==> config.mk <==
export PLATFORM = asap7
export DESIGN_NAME = vending_ctrl
export DESIGN_NICKNAME = d
export VERILOG_FILES = /design/src/rtl/vending_pkg.sv /design/src/rtl/vending_stock.sv /design/src/rtl/vending_ctrl.sv
export SDC_FILE = /design/constraint.sdc
export NUM_CORES = 1
export LEC_CHECK = 0
export BUFFER_PORTS_ARGS = -buffer_cell BUFx2_ASAP7_75t_R
export CAP_MARGIN = 20
export CORE_UTILIZATION = 52
export CORNER = BC
export DETAILED_ROUTE_END_ITERATION = 10
export PLACE_DENSITY = 0.79
export SETUP_SLACK_MARGIN = 40.0
export SLEW_MARGIN = 20
export SYNTH_ARGS = -nofsm -noshare
export SYNTH_HDL_FRONTEND = slang
export SYNTH_SLANG_ARGS = --single-unit
==> constraint.sdc <==
# times in ps, capacitances in fF
create_clock -name clk -period 370 [get_ports clk]
set_input_delay 37 -clock clk [delete_from_list [all_inputs] [get_ports clk]]
set_output_delay 37 -clock clk [all_outputs]
set_load 10 [all_outputs]
==> src/rtl/vending_pkg.sv <==
// vending_pkg: shared FSM states and coin constants for the vending controller
package vending_pkg;
  typedef enum logic [1:0] {IDLE, CREDIT, VEND, CHANGE} state_t;
  localparam logic [1:0] COIN_NONE = 2'd0;
  localparam logic [1:0] COIN_MAX = 2'd3;
endpackage

==> src/rtl/vending_stock.sv <==
// vending_stock: per-item stock counters with restock, indexed decrement and empty flags
module vending_stock #(
  parameter int N_ITEMS = 8,
  parameter int STOCK_W = 4,
  parameter int INIT_STOCK = 4,
  parameter int IDX_W = $clog2(N_ITEMS)
) (
  input  logic               clk,
  input  logic               rst,
  input  logic               restock,
  input  logic               dec,
  input  logic [IDX_W-1:0]   dec_idx,
  output logic [N_ITEMS-1:0] empty
);
  for (genvar i = 0; i < N_ITEMS; i++) begin : g_item
    logic [STOCK_W-1:0] cnt;
    always_ff @(posedge clk or negedge rst)
      if (!rst) cnt <= STOCK_W'(INIT_STOCK);
      else if (restock) cnt <= STOCK_W'(INIT_STOCK);
      else if (dec && 32'(dec_idx) == i && cnt != '0) cnt <= cnt - STOCK_W'(1);
    assign empty[i] = cnt == '0;
  end
endmodule

==> src/rtl/vending_ctrl.sv <==
// vending_ctrl: coin credit, item select against price/stock, vend and per-unit change FSM
module vending_ctrl
  import vending_pkg::*;
#(
  parameter int N_ITEMS = 8,
  parameter int CREDIT_W = 8,
  parameter int STOCK_W = 4,
  parameter int INIT_STOCK = 4,
  parameter int TIMEOUT_CYC = 1000,
  localparam int IDX_W = $clog2(N_ITEMS)
) (
  input  logic                        clk,
  input  logic                        rst,
  input  logic [1:0]                  coin_in,
  input  logic                        select_valid,
  input  logic [IDX_W-1:0]            select_item,
  input  logic [N_ITEMS*CREDIT_W-1:0] price_flat,
  input  logic                        cancel,
  input  logic                        restock,
  output logic                        dispense,
  output logic [IDX_W-1:0]            dispense_item,
  output logic                        return_change,
  output logic                        coin_reject,
  output logic                        sel_reject,
  output logic [CREDIT_W-1:0]         credit,
  output logic                        busy
);
  localparam int TW = $clog2(TIMEOUT_CYC + 1);
  state_t state, state_d;
  logic [CREDIT_W-1:0] credit_d, sel_price;
  logic [CREDIT_W-1:0] price [N_ITEMS];
  logic [CREDIT_W:0] sum;
  logic [TW-1:0] tmr, tmr_d;
  logic [N_ITEMS-1:0] empty;
  logic coin, fits, idx_ok, sel_ok, act, coin_rej_d, sel_rej_d;

  for (genvar i = 0; i < N_ITEMS; i++) begin : g_price
    assign price[i] = price_flat[i*CREDIT_W +: CREDIT_W];
  end

  vending_stock #(
    .N_ITEMS(N_ITEMS), .STOCK_W(STOCK_W), .INIT_STOCK(INIT_STOCK), .IDX_W(IDX_W)
  ) u_stock (
    .clk(clk), .rst(rst), .restock(state == IDLE && restock),
    .dec(dispense), .dec_idx(dispense_item), .empty(empty)
  );

  always_comb begin
    coin = coin_in != COIN_NONE;
    act = coin || select_valid || cancel;
    sum = {1'b0, credit} + (CREDIT_W+1)'(coin_in);
    fits = !sum[CREDIT_W];
    idx_ok = 32'(select_item) < N_ITEMS;
    sel_price = idx_ok ? price[select_item] : '0;
    sel_ok = idx_ok && !empty[select_item] && sel_price != '0 && credit >= sel_price;
    state_d = state;
    credit_d = credit;
    tmr_d = '0;
    coin_rej_d = 1'b0;
    sel_rej_d = 1'b0;
    if (state == IDLE) begin
      state_d = coin ? CREDIT : IDLE;
      credit_d = CREDIT_W'(coin_in);
    end else if (state == CREDIT) begin
      coin_rej_d = coin && !fits;
      credit_d = fits ? sum[CREDIT_W-1:0] : credit;
      tmr_d = act ? '0 : tmr + TW'(1);
      if (cancel) state_d = CHANGE;
      else if (select_valid && sel_ok) begin
        state_d = VEND;
        credit_d = credit_d - sel_price;
      end else if (select_valid) sel_rej_d = 1'b1;
      else if (!coin && tmr == TW'(TIMEOUT_CYC - 1)) state_d = CHANGE;
    end else if (state == VEND) begin
      coin_rej_d = coin;
      state_d = credit != '0 ? CHANGE : IDLE;
    end else begin
      coin_rej_d = coin;
      credit_d = credit - CREDIT_W'(1);
      state_d = credit == CREDIT_W'(1) ? IDLE : CHANGE;
    end
  end

  always_ff @(posedge clk or negedge rst)
    if (!rst) begin
      state <= IDLE;
      credit <= '0;
      tmr <= '0;
      dispense <= 1'b0;
      dispense_item <= '0;
      return_change <= 1'b0;
      coin_reject <= 1'b0;
      sel_reject <= 1'b0;
      busy <= 1'b0;
    end else begin
      state <= state_d;
      credit <= credit_d;
      tmr <= tmr_d;
      dispense <= state_d == VEND;
      dispense_item <= state_d == VEND ? select_item : '0;
      return_change <= state_d == CHANGE;
      coin_reject <= coin_rej_d;
      sel_reject <= sel_rej_d;
      busy <= state_d == VEND || state_d == CHANGE;
    end
endmodule

==> results.cfg, run 1 <==
[setup_path]
required_ps = 402
crit_slowest_cell = DFFASRHQNx1
slowest_delay_ps = 54
crit_arrival_ps = 374
end_kind = register
cp-start-kind = register
crit_buf_inv = 2
cp_top_family = simple AND/OR/NAND/NOR gates
critPathKind = reg2reg
worstPathCellList = INVx5 -> AND2x4 -> FAx1 -> OR4x1 -> OA21x2 -> XNOR2x1 -> OR3x1 -> INVx1 -> FAx1 -> MAJx2 -> MAJx2 -> XNOR2x2 -> OR3x1 -> XNOR2x2 -> AO31x2
worstPathMaxFanout = 2

[clock_network]
clock_latency_ps = 47
cts_buffers = 9
cts_root_buf = BUFx4
cts_tree = done
cts_sinks = 59
cts_hold_buf = 0
htreeDepth = 3
clockBufferDepth = 2
cts.clk_slew.worst_paths_ps = 15

[finish]
diodes = 0
drive_above_1_share_pct = 37.63
design_area_um2 = 80.85
area_growth_pct = 18.41
final_nets = 747
multi_input_area_um2 = 40.78
fillers = 688
stdcell_count = 759
regArea_um2 = 22.37
mostFrequentLayoutCells = 89 x BUFx2, 66 x NAND2x1, 59 x DFFASRHQNx1, 59 x TIEHIx1, 49 x INVx1
final_common_cell = BUFx2

[detailed_routing]
routedWlPerCell_um = 1.966
drc = 0
m3_length_um = 740
dr.pass1.iters = 4
wl_um = 1492
ant_nets = 0
wl_m2_um = 528
via_count = 5399
dr_wl_m4_um = 185
drt_iter0_markers = 105
top_layer_used = M5
viasPerCell = 7.113

[timing]
fin_skew_ps = 3.661
slew_headroom_pct = 53.54
worstMarginPinSlew_ps = 148.7
slew_violations = 0
holdWs_ps = 8.184
max_clock_freq_mhz = 2927
finalCritPeriodShare_pct = 92.34
rsz0062_at_grt = true
hold_viol_final = 0
min_period_ps = 341.6
tns_ps = 0
setup_violations = 0
setup_ws_ps = 28.35

[logic_synthesis]
synth_ff_type = DFFASRHQNx1
ys_warn_count = 1
ys_top_cells_by_area = DFFASRHQNx1 33%, NAND2x1 8.5%, AND3x1 4.9%
ys_types = 46
async_flop_share_pct = 100.0
ys_ff_latch = 59
yosys.area.top_type = DFFASRHQNx1
seq_area_frac_synth_pct = 32.76
syn_area_um2 = 68.28
syn_avg_cell_area_um2 = 0.1318
synth_top_area_share_pct = 32.76
syn_inst = 518

[global_route]
grt_overflow = 0
track_usage_pct = 10.46
grt_pass1_wl_um = 2418
grt_pass1_vias = 5020
grt_max_degree = 40

[die]
initial_core_util_pct = 52.84
die_area_um2 = 181.1
coreArea_um2 = 129.2
boundaryPins = 90
rows = 42
die_w_um = 13.46
die_h_um = 13.46

[placed_design]
io_buffers = 89
place_area_um2 = 78.22
gp_congestion = 0.5654
pre_cts_slack_ps = 16.10
post-dp-hpwl_um = 1187
place_inst = 735

[pwr]
irDropWorstVdd_mv = 8.728
p_per_area_mw_per_mm2 = 14280
leakagePower_nw = 46.12

[outcome]
outcome = complete, no violations

[run]
cap_viol_max_count = 0

[worst_hold_path]
hold_path.class = in2reg
==> kinds of logic (layout without fill, tap and decap cells) <==
logic type               count (synthesis)  count (layout)  synth area share, %
AND/OR/NAND/NOR                        234             234                31.37
other                                    1              59              0.06406
adder cells (fa/ha/maj)                  9               9                1.943
flip-flops                              59              59                32.76
buffers and inverters                   79             178                7.581
XOR/XNOR                                27              27                6.385
AO/OA/AOI/OAI                          109             109                19.90
==> synthesized netlist by cell type (8+ instances only) <==
| master | number |
|---|---|
| BUFx2 | 15 |
| OAI21x1 | 11 |
| DFFASRHQNx1 | 59 |
| OR3x1 | 27 |
| OA21x2 | 15 |
| OA211x2 | 12 |
| AND3x1 | 38 |
| OR2x2 | 14 |
| AO33x2 | 8 |
| NOR2x1 | 21 |
| AO221x1 | 11 |
| AOI21x1 | 15 |
| AO21x1 | 17 |
| XNOR2x2 | 15 |
| INVx1 | 51 |
| AND2x2 | 35 |
| AND4x1 | 17 |
| XOR2x2 | 10 |
| NAND2x1 | 66 |
==> per-layer routing <==
| layer | up-vias | track usage (%) |
|---|---|---|
| M5 | 0 | 2.970 |
| M1 | 2044 | - |
| M3 | 389 | 20.98 |
| M6 | 0 | 0 |
| M4 | 40 | 3.972 |
| M7 | - | 0 |
| M2 | 2926 | 23.29 |
==> report_power, final <==
part           switching, W  internal [W]
clock network     0.0000916      0.000105
logic              0.000370      0.000352
registers         0.0000271      0.000209
==> repair_timing <==
item	in CTS	in global routing
pin swaps	9	8
endpoints found under the setup margin	4	3
setup buffers	4	5
gates resized for setup	2	1
==> layout make-up <==
cell class / instances / area share (%)
well taps: 84 / 3.030
clock inverters: 3 / 0.3066
inverters: 53 / 3.138
multi-input cells: 379 / 50.44
flip-flops and latches: 59 / 27.66
tie cells: 59 / 3.192
clock buffers: 12 / 1.858
repair buffers: 110 / 10.37
==> registers in the layout, indices dropped and copies added, names as in the netlist <==
name                count
busy                    1
coin_reject             1
credit                  8
dispense                1
dispense_item           3
return_change           1
sel_reject              1
state                   1
tmr                    10
u_stock.g_item.cnt     32
==> final timing paths <==
check                                    startpoint                       end  slack (ps)  cells after the start
setup reg to reg                          credit[0]                 credit[4]          28                     15
setup / recovery                          credit[0]                 credit[4]          28                     15
max in group asynchronous                       rst                 credit[4]         292                      2
min in group asynchronous                       rst  u_stock.g_item[1].cnt[3]          15                      1
hold reg to reg            u_stock.g_item[5].cnt[3]  u_stock.g_item[5].cnt[3]          37                      1
hold / removal                         select_valid                sel_reject           8                      2
==> per-stage QoR <==
step | util, % | total power, W
floorplan | - | 0.0008213
global placement | 60.54 | 0.0009123
detailed placement | 60.54 | 0.0009188
CTS | 62.22 | 0.001126
global route | 62.57 | 0.001191
finish | 62.57 | 0.001155
No activity file was read; power rests on OpenSTA's default activity.
==> run 2: changes to the inputs <==
==> constraint.sdc (replaced) <==
# times in ps, capacitances in fF
create_clock -name clk -period 370 [get_ports clk]
set_input_delay 74 -clock clk [delete_from_list [all_inputs] [get_ports clk]]
set_output_delay 74 -clock clk [all_outputs]
set_load 10 [all_outputs]
==> results.cfg, run 2 (synthesis gave the netlist of run 1 again) <==
[placed_design]
place_area_um2 = 79.21
io_buffers = 89
post-dp-hpwl_um = 1172
gp_congestion = 0.5623

[die]
rows = 42
die_w_um = 13.46
coreArea_um2 = 129.2
initial_core_util_pct = 52.84
die_area_um2 = 181.1
boundaryPins = 90
die_h_um = 13.46

[global_route]
grt_overflow = 0
grt_pass1_vias = 5221
grt_pass1_wl_um = 2434
grt_max_degree = 38
track_usage_pct = 10.34

[timing]
tns_ps = 0
finalCritPeriodShare_pct = 93.63
slew_violations = 0
max_clock_freq_mhz = 2887
rsz0062_at_grt = true
worstMarginPinSlew_ps = 141.1
fin_skew_ps = 3.130
setup_violations = 0
slew_headroom_pct = 55.91
min_period_ps = 346.4
hold_viol_final = 0

[detailed_routing]
wl_um = 1483
dr.pass1.iters = 4
via_count = 5428
drt_iter0_markers = 118
viasPerCell = 7.068
ant_nets = 0
wl_m2_um = 506
dr_wl_m4_um = 185
m3_length_um = 751
drc = 0
routedWlPerCell_um = 1.931

[finish]
regArea_um2 = 22.37
drive_above_1_share_pct = 38.74
final_nets = 755
area_growth_pct = 20.01
mostFrequentLayoutCells = 92 x BUFx2, 66 x NAND2x1, 59 x DFFASRHQNx1, 59 x TIEHIx1, 49 x INVx1
fillers = 692
final_util_pct = 63.42
largest_register = u_stock.g_item.cnt
design_area_um2 = 81.94
largestRegisters = u_stock.g_item.cnt (32), tmr (10), credit (8)
final_common_cell = BUFx2
largest_reg_flops = 32
multi_input_area_um2 = 40.85
diodes = 0

[pwr]
finalPower_w = 0.001177
irDropWorstVdd_mv = 8.382
p_per_area_mw_per_mm2 = 14360
leakagePower_nw = 46.96

[clock_network]
clockBufferDepth = 2
cts_sinks = 59
cts_tree = done
cts.clk_slew.worst_paths_ps = 15
cts_buffers = 9
clock_latency_ps = 45
cts_root_buf = BUFx4
htreeDepth = 3
cts_hold_buf = 0

[setup_path]
cp_top_family = simple AND/OR/NAND/NOR gates
slowest_delay_ps = 53
worstPathCellList = INVx5 -> AND2x4 -> FAx1 -> OR4x1 -> OA21x2 -> XNOR2x1 -> OR3x1 -> INVx1 -> FAx1 -> MAJx2 -> MAJx2 -> XNOR2x2 -> OR3x1 -> XNOR2x2 -> AO31x2
crit_arrival_ps = 379
end_kind = register
crit_slowest_cell = DFFASRHQNx1
crit_buf_inv = 2
required_ps = 403
critPathKind = reg2reg
cp-start-kind = register
worstPathMaxFanout = 2

[worst_hold_path]
hold_path.class = reg2reg

[run]
cap_viol_max_count = 0

[outcome]
outcome = complete, no violations
## run 2: final timing paths
path | start | end | slack (ps) | cells past startpoint
max in group asynchronous | rst | credit[1] | 250 | 2
min | u_stock.g_item[3].cnt[3] | u_stock.g_item[3].cnt[3] | 38 | 1
min in group asynchronous | rst | u_stock.g_item[0].cnt[1] | 51 | 1
max | credit[0] | credit[4] | 24 | 15
min reg2reg | u_stock.g_item[3].cnt[3] | u_stock.g_item[3].cnt[3] | 38 | 1
max reg2reg | credit[0] | credit[4] | 24 | 15
## run 2: area by class of cell
class,count,share of cell area [%]
Multi-Input combinational cell,379,49.86
Sequential cell,59,27.30
Timing Repair Buffer,118,11.23
Tie cell,59,3.149
Inverter,53,3.096
Tap cell,84,2.989
Clock buffer,16,2.384
## run 2: power by group
group          switching, W  internal [W]  leakage [nW]
registers         0.0000243      0.000209          6.51
clock network     0.0000845      0.000128          1.58
logic              0.000374      0.000357          38.9
total              0.000483      0.000694          47.0
## run 2: stage by stage
step	setup slack (ps)	hold WS [ps]	std cells
detailed placement	-4.700	37.91	745
CTS	23.62	37.97	763
finish	23.58	37.71	768
floorplan	-14.74	35.33	576
global route	16.02	39.56	768
global placement	-0.7775	36.34	745
## run 2: layer usage
| metal | share of wire [%] | vias up | track usage [%] |
|---|---|---|---|
| M7 | 0 | - | 0 |
| M1 | - | 2062 | - |
| M3 | 51 | 373 | 20.93 |
| M5 | 2.7 | 0 | 2.831 |
| M2 | 34 | 2951 | 22.59 |
| M6 | 0 | 0 | 0 |
| M4 | 12 | 42 | 4.193 |
## run 2: worst reg2reg max path: cells and delay by family, from the launching register on
family,cells,stage delay [ps]
and+or+nand+nor,4,91
adders and majority gates,4,78
xor gates and xnor gates,3,57
DFF,1,53
AOI/OAI and AO/OA,2,35
buffers and inverters,2,20
## run 2: timing repair
item                                    CTS  global route
pin swaps                                 8             5
setup buffers                             2             5
endpoints found under the setup margin    6             7
resized for setup                         1             4
==> run 3: changes to the inputs <==
--- a/config.mk
+++ b/config.mk
@@ -5,11 +5,12 @@
 export SDC_FILE = /design/constraint.sdc
 export NUM_CORES = 1
 export LEC_CHECK = 0
-export BUFFER_PORTS_ARGS = -buffer_cell BUFx2_ASAP7_75t_R
 export CAP_MARGIN = 20
-export CORE_UTILIZATION = 52
+export CORE_MARGIN = 0.75
+export CORE_UTILIZATION = 58
 export CORNER = BC
 export DETAILED_ROUTE_END_ITERATION = 10
+export DONT_BUFFER_PORTS = 1
 export PLACE_DENSITY = 0.79
 export SETUP_SLACK_MARGIN = 40.0
 export SLEW_MARGIN = 20
==> results.cfg, run 3 (synthesis gave the netlist of run 1 again) <==
[outcome]
outcome = complete, no violations

[finish]
mostFrequentLayoutCells = 66 x NAND2x1, 59 x DFFASRHQNx1, 59 x TIEHIx1
diodes = 0
drive_above_1_share_pct = 28.23
design_area_um2 = 74.20
largestRegisters = u_stock.g_item.cnt (32), tmr (10), credit (8)
final_util_pct = 65.24
final_nets = 659
final_common_cell = NAND2x1
largest_register = u_stock.g_item.cnt
fillers = 592
area_growth_pct = 8.670
largest_reg_flops = 32

[global_route]
busiest_layer = M2
grt_pass1_vias = 4681
grt_max_degree = 60
track_usage_pct = 11.37
m3_usage_pct = 22.70
use_m2_pct = 25.38
grt_util_m4_pct = 4.684
grt_overflow = 0
grt_pass1_wl_um = 2241

[detailed_routing]
viasPerCell = 7.625
dr.pass1.iters = 4
routedWlPerCell_um = 2.086
drc = 0
via_count = 5078
drt_iter0_markers = 154
wl_um = 1389
ant_nets = 0

[clock_network]
cts_sinks = 59
cts_tree = done
cts.clk_slew.worst_paths_ps = 17
clock_latency_ps = 46
cts_hold_buf = 0
clockBufferDepth = 2
cts_buffers = 9
cts_root_buf = BUFx4
htreeDepth = 3

[worst_hold_path]
hold_path.class = in2async

[timing]
setup_violations = 0
max_clock_freq_mhz = 2908
slew_violations = 0
slew_headroom_pct = 67.39
tns_ps = 0
fin_skew_ps = 3.008
hold_viol_final = 0
worstMarginPinSlew_ps = 104.4
finalCritPeriodShare_pct = 92.93
rsz0062_at_grt = true
min_period_ps = 343.8
setup_ws_ps = 26.15

[pwr]
p_per_area_mw_per_mm2 = 14770
irDropWorstVdd_mv = 7.849
p_sw_share_pct = 42.60
internal_power_w = 0.0006291
p_comb_share_pct = 61.1
finalPower_w = 0.001096
switching_power_w = 0.0004670
sequentialPowerShare_pct = 21.2
leakagePower_nw = 42.07
p_clk_share_pct = 17.8

[die]
die_h_um = 12.35
rows = 39
die_area_um2 = 152.5
die_w_um = 12.35
boundaryPins = 90
coreArea_um2 = 113.7
initial_core_util_pct = 60.04

[setup_path]
cp-start-kind = register
rrSetupSlack_ps = 26
required_ps = 405
worstPathMaxFanout = 2
crit_arrival_ps = 379
end_kind = register
critPathKind = reg2reg

[placed_design]
place_area_um2 = 71.76
post-dp-hpwl_um = 1067
gp_congestion = 0.6106
io_buffers = 0
pre_cts_slack_ps = 3.423

[run]
cap_viol_max_count = 0
-- run 3: changes by cell type in the layout (fill, tap and decap cells not counted), moves of 2 or more --
| cell | previous run | this run |
|---|---|---|
| AO21x1 | 15 | 17 |
| AO21x2 | 2 | 0 |
| BUFx2 | 92 | 0 |
| BUFx3 | 26 | 22 |
| BUFx6f | 3 | 0 |
| INVx3 | 2 | 5 |
| INVx5 | 1 | 3 |
-- run 3: area by class of cell --
type	count	area (um2)	share of cell area, %
clock buffers	11	1.327	1.788
flip-flops and latches	59	22.37	30.14
inverters	53	2.537	3.419
clock inverters	5	0.4228	0.5699
repair buffers	22	1.925	2.594
tie cells	59	2.581	3.478
multi-input cells	379	40.77	54.94
well taps	78	2.274	3.065
-- run 3: final timing paths --
| check | start | end | cells after the start |
|---|---|---|---|
| max in group asynchronous | rst | u_stock.g_item[1].cnt[2] | 0 |
| hold / removal | rst | u_stock.g_item[4].cnt[2] | 0 |
| min in group clk | select_item[0] | dispense_item[0] | 1 |
| setup / recovery | credit[0] | credit[4] | 15 |
| setup reg to reg | credit[0] | credit[4] | 15 |
| hold reg to reg | u_stock.g_item[5].cnt[3] | u_stock.g_item[5].cnt[3] | 1 |
-- run 3: power by group through the flow --
stage	Clock (W)	Sequential (W)	Combinational (W)
after floorplan	0	0.000231	0.000590
final	0.000195	0.000232	0.000669
after CTS	0.000194	0.000232	0.000664
after detailed placement	0	0.000237	0.000645
after global placement	0	0.000236	0.000642
after global routing	0.000202	0.000234	0.000691
-- run 3: worst max-delay path: stages, from the launching register on --
cell and delay, ps:
DFFASRHQNx1 54, INVx5 9, AND2x4 14, FAx1 14, OR4x1 30, OA21x2 20
XNOR2x1 17, OR3x1 24, INVx1 11, FAx1 19, MAJx2 25, MAJx2 19
XNOR2x2 18, OR3x1 20, XNOR2x2 22, AO31x2 15
-- run 3: stage by stage --
| stage | hold WS (ps) | std cells |
|---|---|---|
| after floorplan | 35.33 | 576 |
| after global placement | 36.58 | 643 |
| after detailed placement | 37.12 | 643 |
| after CTS | 8.440 | 665 |
| after global routing | 6.018 | 666 |
| final | 3.929 | 666 |
-- run 3: layer usage --
metal	share of wire, %	vias up	wire length (um)
M5	3.0	0	42
M7	0	-	0
M6	0	0	0
M3	49	417	677
M4	14	52	197
M1	-	1869	-
M2	34	2740	473
-- run 3: what timing repair did --
action | 4_1_cts | 5_1_grt
setup buffers | 6 | 1
pin swaps | 13 | 3
setup endpoints to repair | 3 | 5
gates resized for setup | 2 | 0
